<file path="config.mk">
export PLATFORM = ihp-sg13g2
export DESIGN_NAME = split_every3
export DESIGN_NICKNAME = d
export VERILOG_FILES = /design/src/rtl/split_every3_pkg.sv /design/src/rtl/split_every3_group_buf2.sv /design/src/rtl/split_every3.sv
export SDC_FILE = /design/constraint.sdc
export NUM_CORES = 1
export LEC_CHECK = 0
export ABC_CLOCK_PERIOD_IN_PS = 2400
export BUFFER_PORTS_ARGS = -buffer_cell sg13g2_buf_4
export CAP_MARGIN = 20
export CELL_PAD_IN_SITES_DETAIL_PLACEMENT = 1
export CELL_PAD_IN_SITES_GLOBAL_PLACEMENT = 2
export CORE_MARGIN = 35
export CORE_UTILIZATION = 43
export CTS_CLUSTER_DIAMETER = 60
export DETAILED_ROUTE_END_ITERATION = 8
export PLACE_DENSITY_LB_ADDON = 0.15
export SYNTH_ARGS = -nofsm -noshare
export SYNTH_HDL_FRONTEND = slang
export SYNTH_HIERARCHICAL = 1
export SYNTH_SLANG_ARGS = --single-unit
</file>
<file path="constraint.sdc">
create_clock -name clk -period 2.4 [get_ports clk]
set_input_delay 0.24 -clock clk [delete_from_list [all_inputs] [get_ports clk]]
set_output_delay 0.24 -clock clk [all_outputs]
set_load 0.01 [all_outputs]
</file>
<file path="src/rtl/split_every3_pkg.sv">
// rtl/split_every3_pkg.sv - shared defaults and sample/group types for split_every3
package split_every3_pkg;

    localparam int DEF_DW = 10;
    localparam int DEF_N  = 3;

    typedef logic [DEF_DW-1:0]   sample_t;
    typedef sample_t [DEF_N-1:0] group_t;

endpackage

</file>
<file path="src/rtl/split_every3_group_buf2.sv">
// rtl/split_every3_group_buf2.sv - two-entry group FIFO feeding the serialiser
//
// Ports:
//   clk, rst      clock, synchronous active-low reset
//   push, wdata   write one packed group (caller guarantees !full)
//   pop           retire the head group (caller guarantees !empty)
//   rdata         head group, slot[rd_ptr]
//   full, empty   occupancy flags derived from cnt
module group_buf2 #(
    parameter int DW = 10,
    parameter int N  = 3
) (
    input  logic            clk,
    input  logic            rst,
    input  logic            push,
    input  logic [N*DW-1:0] wdata,
    input  logic            pop,
    output logic [N*DW-1:0] rdata,
    output logic            full,
    output logic            empty
);

    logic [N*DW-1:0] slot [2];
    logic            wr_ptr;
    logic            rd_ptr;
    logic [1:0]      cnt;

    always_ff @(posedge clk) begin
        if (!rst) begin
            for (int k = 0; k < 2; k++) begin
                slot[k] <= '0;
            end
            wr_ptr <= 1'b0;
            rd_ptr <= 1'b0;
            cnt    <= 2'd0;
        end else begin
            if (push) begin
                slot[wr_ptr] <= wdata;
                wr_ptr       <= ~wr_ptr;
            end
            if (pop) begin
                rd_ptr <= ~rd_ptr;
            end
            // Simultaneous push and pop leaves the count unchanged.
            case ({push, pop})
                2'b10:   cnt <= cnt + 2'd1;
                2'b01:   cnt <= cnt - 2'd1;
                default: cnt <= cnt;
            endcase
        end
    end

    assign rdata = slot[rd_ptr];
    assign full  = (cnt == 2'd2);
    assign empty = (cnt == 2'd0);

endmodule

</file>
<file path="src/rtl/split_every3.sv">
// rtl/split_every3.sv - replays packed N-sample groups as a serial sample stream
//
// Ports:
//   clk, rst             clock, synchronous active-low reset
//   i_dval, i_rdy, i     group input handshake; element k at i[k*DW +: DW]
//   o_dval, o_rdy, o     sample output handshake, element 0 of each group first
//   o_last               high while o carries element N-1
//   o_ovf                sticky: a group was offered while i_rdy was low
module split_every3
    import split_every3_pkg::*;
#(
    parameter int DW = DEF_DW,
    parameter int N  = DEF_N
) (
    input  logic            clk,
    input  logic            rst,
    input  logic            i_dval,
    output logic            i_rdy,
    input  logic [N*DW-1:0] i,
    output logic            o_dval,
    input  logic            o_rdy,
    output logic [DW-1:0]   o,
    output logic            o_last,
    output logic            o_ovf
);

    localparam int IDX_W = $clog2(N);

    logic                 rdy_en;
    logic [IDX_W-1:0]     idx;
    logic [N*DW-1:0]      head;
    logic [N-1:0][DW-1:0] head_el;
    logic                 full;
    logic                 empty;
    logic                 push;
    logic                 pop;
    logic                 beat;
    logic                 at_last;

    group_buf2 #(
        .DW (DW),
        .N  (N)
    ) u_buf (
        .clk   (clk),
        .rst   (rst),
        .push  (push),
        .wdata (i),
        .pop   (pop),
        .rdata (head),
        .full  (full),
        .empty (empty)
    );

    // Holds i_rdy low through reset and the edge that releases it, so
    // readiness is a pure function of registered state.
    always_ff @(posedge clk) begin
        if (!rst) begin
            rdy_en <= 1'b0;
        end else begin
            rdy_en <= 1'b1;
        end
    end

    assign i_rdy   = rdy_en && !full;
    assign push    = i_dval && i_rdy;
    assign o_dval  = !empty;
    assign at_last = (idx == IDX_W'(N - 1));
    assign beat    = o_dval && o_rdy;
    assign pop     = beat && at_last;
    assign head_el = head;
    assign o       = head_el[idx];
    assign o_last  = o_dval && at_last;

    always_ff @(posedge clk) begin
        if (!rst) begin
            idx <= '0;
        end else if (beat) begin
            idx <= at_last ? '0 : idx + IDX_W'(1);
        end
    end

    // Only a full buffer counts as overflow; the reset-recovery cycle,
    // where i_rdy is also low, does not.
    always_ff @(posedge clk) begin
        if (!rst) begin
            o_ovf <= 1'b0;
        end else if (i_dval && rdy_en && full) begin
            o_ovf <= 1'b1;
        end
    end

endmodule

</file>
==> flow_summary.ini, run 1 <==
[setup_path]
cp_max_fo = 8
worst_setup_path_end_kind = output port
cp-start-kind = flip-flop
cp.required_ns = 2.16
reg2reg_depth = 8
crit_arrival_ns = 1.61
critPathKind = reg2out

[die]
die_width_um = 193
core_area_mm2 = 0.0144
die_y_um = 193
rows = 31
tap_cells = 0
die_area_mm2 = 0.0373
ios = 48
initial_core_util = 0.452

[yosys]
synth_area_leaders = dfrbpq_1, mux2_1, a21oi_1
yosysSeqAreaShare = 0.519
yosysUniqueCellTypes = 21
syn_area_mm2 = 0.00652
synth_cells = 355
ys_warn_count = 4
syn_area_per_cell_um2 = 18.4
synth_top_area_share = 0.519
synth.ff_latch_count = 69
synth_top_cell_by_area = dfrbpq_1

[routing]
drt_iter0_drc = 106
wire_per_inst_um = 27.3
vias_per_cell = 5.39
vias = 2732
routed_wirelength_um = 13800
ant_nets = 0
dr.pass1.iters = 4
drc_errors = 0

[placement]
place.gp.congestion = 0.503
numPortBuffers = 47
hpwl_um = 11300
place_area_mm2 = 0.00766

[cells_and_area]
drive_above_1_share = 0.132
final_area_mm2 = 0.00812
layout_common_cells = dfrbpq_1, tiehi, mux2_1, buf_4, nand2_1
syn_to_final_growth_pct = 24.6
num_antenna_cells = 0
layout.nets = 532

[clock_network]
post_cts_resized = 0
clkLatencyLatePin_ns = 0.33
clock-root-buffer = buf_4
cts_tree = done
cts_buffers = 17
cts_hold_buffers = 0
cts.path.max_buffers = 2
cts.clk_slew.worst_paths_ns = 0.03
htreeDepth = 4
clock-sinks = 69
post-cts-setup-buffers = 0

[min_path]
hp-class = in2reg
holdPathStages = 3

[job]
max-cap-violations = 0

[sta]
min_period_ns = 1.85
drv_fanout = 1
finalSetupViolations = 0
finClkSkew_ns = 0.00418
drv_slew = 0
rsz0062_at_grt = no
fmax_mhz = 539
finalHoldViolCount = 0
tns_ns = 0
final.period_utilization = 0.773
worst_slew_pin_slew_ns = 0.255
relSlewSlack = 0.898

[global_route]
grt_pass1_wl_um = 21500
grt_pass1_vias = 3112
antenna_found_initial = 0
grt_max_degree = 17
overflow = 0
grtUsageTotal = 0.0517

[outcome]
status = finished, violations left
violations = fanout limit

[power_and_ir_drop]
p_comb_frac = 0.081
switching_power_mw = 0.453
p_sw_frac = 0.169
vdd_drop_max_mv = 5.59
pwr_density_cell_mw_per_mm2 = 331
clkPwrFrac = 0.316
p_int_mw = 2.23
leakagePower_nw = 392
seqPwrFrac = 0.603
==> critical path, cell delays in order (launching register included) <==
cell,delay [ns]
dfrbpq_1,0.27
buf_1,0.19
buf_1,0.27
mux2_1,0.17
a21oi_1,0.08
o21ai_1,0.15
buf_4,0.14
==> logic make-up (layout without fill, tap and decap cells) <==
group,Yosys count,count (layout),synth area share
muxes,63,63,0.175
xor gates and xnor gates,3,3,0.00668
AOI/OAI and AO/OA,52,52,0.0727
buffers and inverters,31,116,0.0479
other,2,69,0.00223
DFF,69,69,0.519
and+or+nand+nor,135,135,0.176
==> through the flow <==
stage	total power, mW	utilization	setup WS (ns)	std cells	hold slack (ns)
CTS	2.71	0.564	0.517	507	0.0680
finish	2.69	0.564	0.546	507	0.0810
floorplan	1.77	-	1.27	422	0.272
global route	2.78	0.564	0.404	507	0.0541
global placement	1.85	0.532	0.948	479	0.286
detailed placement	1.85	0.532	0.884	479	0.293
==> area by class of cell <==
class	count	area, um2
repair buffers	85	958
clock buffers	17	392
multi-input cells	253	2810
clock inverters	11	59.9
tie cells	69	501
inverters	3	16.3
fillers	939	6280
flip-flops and latches	69	3380
==> power groups by stage <==
stage	Sequential (mW)	Clock, mW	Combinational [mW]
global placement	1.64	0	0.213
global route	1.62	0.918	0.240
floorplan	1.63	0	0.141
finish	1.62	0.849	0.217
CTS	1.62	0.866	0.218
detailed placement	1.64	0	0.216
==> layer usage <==
layer / track usage / routed length (um) / share of wire
Metal2: 0.127 / 7530 / 0.54
Metal3: 0.0841 / 6180 / 0.45
Metal4: 0 / 133 / 0.0096
Metal5: 0 / 0 / 0
==> Yosys cell counts (all sizes together) <==
master,number
a21oi,41
a22oi,1
and2,35
buf,28
dfrbpq,69
inv,3
mux2,63
nand2,42
nand2b,3
nand3,31
nor2,7
nor2b,17
o21ai,10
tiehi,2
xnor2,2
xor2,1
==> registers in the layout (all words and copies together), names as in the netlist, named ones only <==
name	flops
u_buf/cnt	2
idx	2
u_buf/rd_ptr	1
u_buf/wr_ptr	1
rdy_en	1
u_buf/slot	60
o_ovf	1
==> worst paths after layout <==
| path | slack [ns] | endpoint | startpoint |
|---|---|---|---|
| max | 0.55 | o[0] | flip-flop |
| min | 0.08 | u_buf/slot[1][20] | i[20] |
| max reg2reg | 0.90 | u_buf/slot[0][6] | u_buf/cnt[1] |
| min reg2reg | 0.30 | u_buf/slot[1][23] | u_buf/slot[1][23] |
No activity file was read; power rests on OpenSTA's default activity.
==> inputs of run 2 (changes only) <==
- ABC_CLOCK_PERIOD_IN_PS: 2400 -> 1850
- CORE_UTILIZATION: 43 -> 40
- clock period: 2.4 -> 1.85 ns (I/O delays scaled with it)
==> run 2 against run 1 <==
The run still ends with fanout limit unresolved; clock power is 32% higher; setup slack got worse by 0.30 ns; sequential share of layout area is 0.22 points lower; register-to-register slack worse by 0.44 ns; hold slack worse by 0.057 ns; count of clock-buffer cells in the layout unchanged; critical path depth stayed put; sequential power rose by 30%.
==> flow_summary.ini, run 2 (same netlist as run 1, synthesis figures left out) <==
[outcome]
status = finished, violations left
violations = fanout limit

[job]
max-cap-violations = 0

[global_route]
grtUsageTotal = 0.0506
grt_pass1_wl_um = 22000
overflow = 0
grt_max_degree = 17
grt_pass1_vias = 3104
metal2_usage = 0.126
grt_use_metal3 = 0.0810
grtUsagemetal4 = 0
antenna_found_initial = 0
top_usage_layer = Metal2

[setup_path]
crit_arrival_ns = 1.41
cpLargestDelayFamily = buffers and inverters
cp-start-kind = flip-flop
cp.required_ns = 1.66
crit_path_cell_trace = buf_2 -> mux2_1 -> nor2b_1 -> a21oi_1 -> o21ai_1 -> buf_4
cp_max_fo = 8
cp_slowest_stage_delay_ns = 0.27
worst_setup_path_end_kind = output port
crit_slowest_cell = dfrbpq_1
critPathKind = reg2out
crit_buf_inv = 2
rr_startpoint = u_buf/cnt[0]

[routing]
dr.pass1.iters = 4
ant_nets = 0
drc_errors = 0
vias = 2691
wire_per_inst_um = 27.9
drt_iter0_drc = 81
routed_wirelength_um = 14200
vias_per_cell = 5.30

[power_and_ir_drop]
vdd_drop_max_mv = 4.95
leakagePower_nw = 486
pwr_density_cell_mw_per_mm2 = 429

[cells_and_area]
regMostFlops = u_buf/slot
drive_above_1_share = 0.136
num_antenna_cells = 0
largest_registers = u_buf/slot (60), idx (2), u_buf/cnt (2)
num-fill-cells = 1047
syn_to_final_growth_pct = 25.2
largest_reg_flops = 60
layout.nets = 533
layout_common_cells = dfrbpq_1, tiehi, mux2_1, buf_4, nand2_1

[die]
core_area_mm2 = 0.0159
die_width_um = 198
die_area_mm2 = 0.0391
tap_cells = 0
die_y_um = 198
rows = 33
initial_core_util = 0.411
ios = 48

[sta]
min_period_ns = 1.60
drv_slew = 0
drv_fanout = 1
finClkSkew_ns = 0.00390
finalSetupViolations = 0
worst_slew_pin_slew_ns = 0.249
finalHoldViolCount = 0
rsz0062_at_grt = no
relSlewSlack = 0.900
final.period_utilization = 0.865
timing.final.ws_setup_ns = 0.250
fmax_mhz = 625
tns_ns = 0

[min_path]
min_from = i[15]
hp-class = in2reg

[placement]
hpwl_um = 11400
numPortBuffers = 47
post-place-ws_ns = 0.473
place.gp.congestion = 0.487

[clock_network]
clock-sinks = 69
cts_tree = done
htreeDepth = 4
cts_buffers = 17
cts.path.max_buffers = 2
post_cts_resized = 0
clock-root-buffer = buf_4
clkLatencyLatePin_ns = 0.34
cts.clk_slew.worst_paths_ns = 0.03
[run 2: changes by cell type in the layout (fill, tap and decap cells not counted), sizes merged]
cell         before  now
dlygate4sd3       0    3
buf             102  100
[run 2: repair_timing]
item	4_1_cts	5_1_grt
hold buffers	1	2
setup buffers	0	0
endpoints found under the hold margin	2	2
[run 2: area by class of cell]
type / count / area (um2) / area share
Clock buffer: 17 / 392 / 0.0480
Clock inverter: 11 / 59.9 / 0.00734
Inverter: 3 / 16.3 / 0.00200
Multi-Input combinational cell: 253 / 2810 / 0.344
Sequential cell: 69 / 3380 / 0.414
Tie cell: 69 / 501 / 0.0614
Timing Repair Buffer: 86 / 1000 / 0.123
[run 2: power by group]
part / total, mW / internal [mW] / switching, mW
Clock: 1.12 / 0.670 / 0.448
Combinational: 0.282 / 0.149 / 0.133
Sequential: 2.10 / 2.08 / 0.0233
[run 2: path summary, 6_finish.rpt]
check | slack [ns] | cells past startpoint | to
worst max-delay path | 0.25 | 6 | o[7]
worst min-delay path | 0.02 | 3 | u_buf/slot[1][15]
worst max register to register | 0.46 | 7 | u_buf/slot[1][21]
worst min register to register | 0.30 | 2 | u_buf/slot[1][9]
[run 2: worst register-to-register path: stages (launching register included)]
cell and delay (ns):
dfrbpq_1 0.24, nor2b_1 0.07, nor2b_1 0.08, and2_1 0.21
buf_1 0.22, buf_1 0.23, nand3_1 0.13, a21oi_1 0.09
[run 2: stage by stage]
| step | power (mW) | hold slack, ns | util | instance area (um2) | cells |
|---|---|---|---|---|---|
| 6_report | 3.50 | 0.0242 | 0.514 | 8160 | 508 |
| 5_1_grt | 3.63 | 0.00603 | 0.514 | 8160 | 508 |
| 4_1_cts | 3.53 | 0.0154 | 0.512 | 8130 | 506 |
| 3_5_place_dp | 2.41 | 0.291 | 0.483 | 7660 | 477 |
| 3_3_place_gp | 2.40 | 0.285 | 0.483 | 7660 | 477 |
| 2_1_floorplan | 2.30 | 0.217 | - | 7000 | 422 |
[run 2: metal layers]
metal   vias to the layer above  routed length [um]
Metal1                     1484                   -
Metal2                     1193                7910
Metal3                       12                6200
Metal4                        2                  49
Metal5                        -                   4
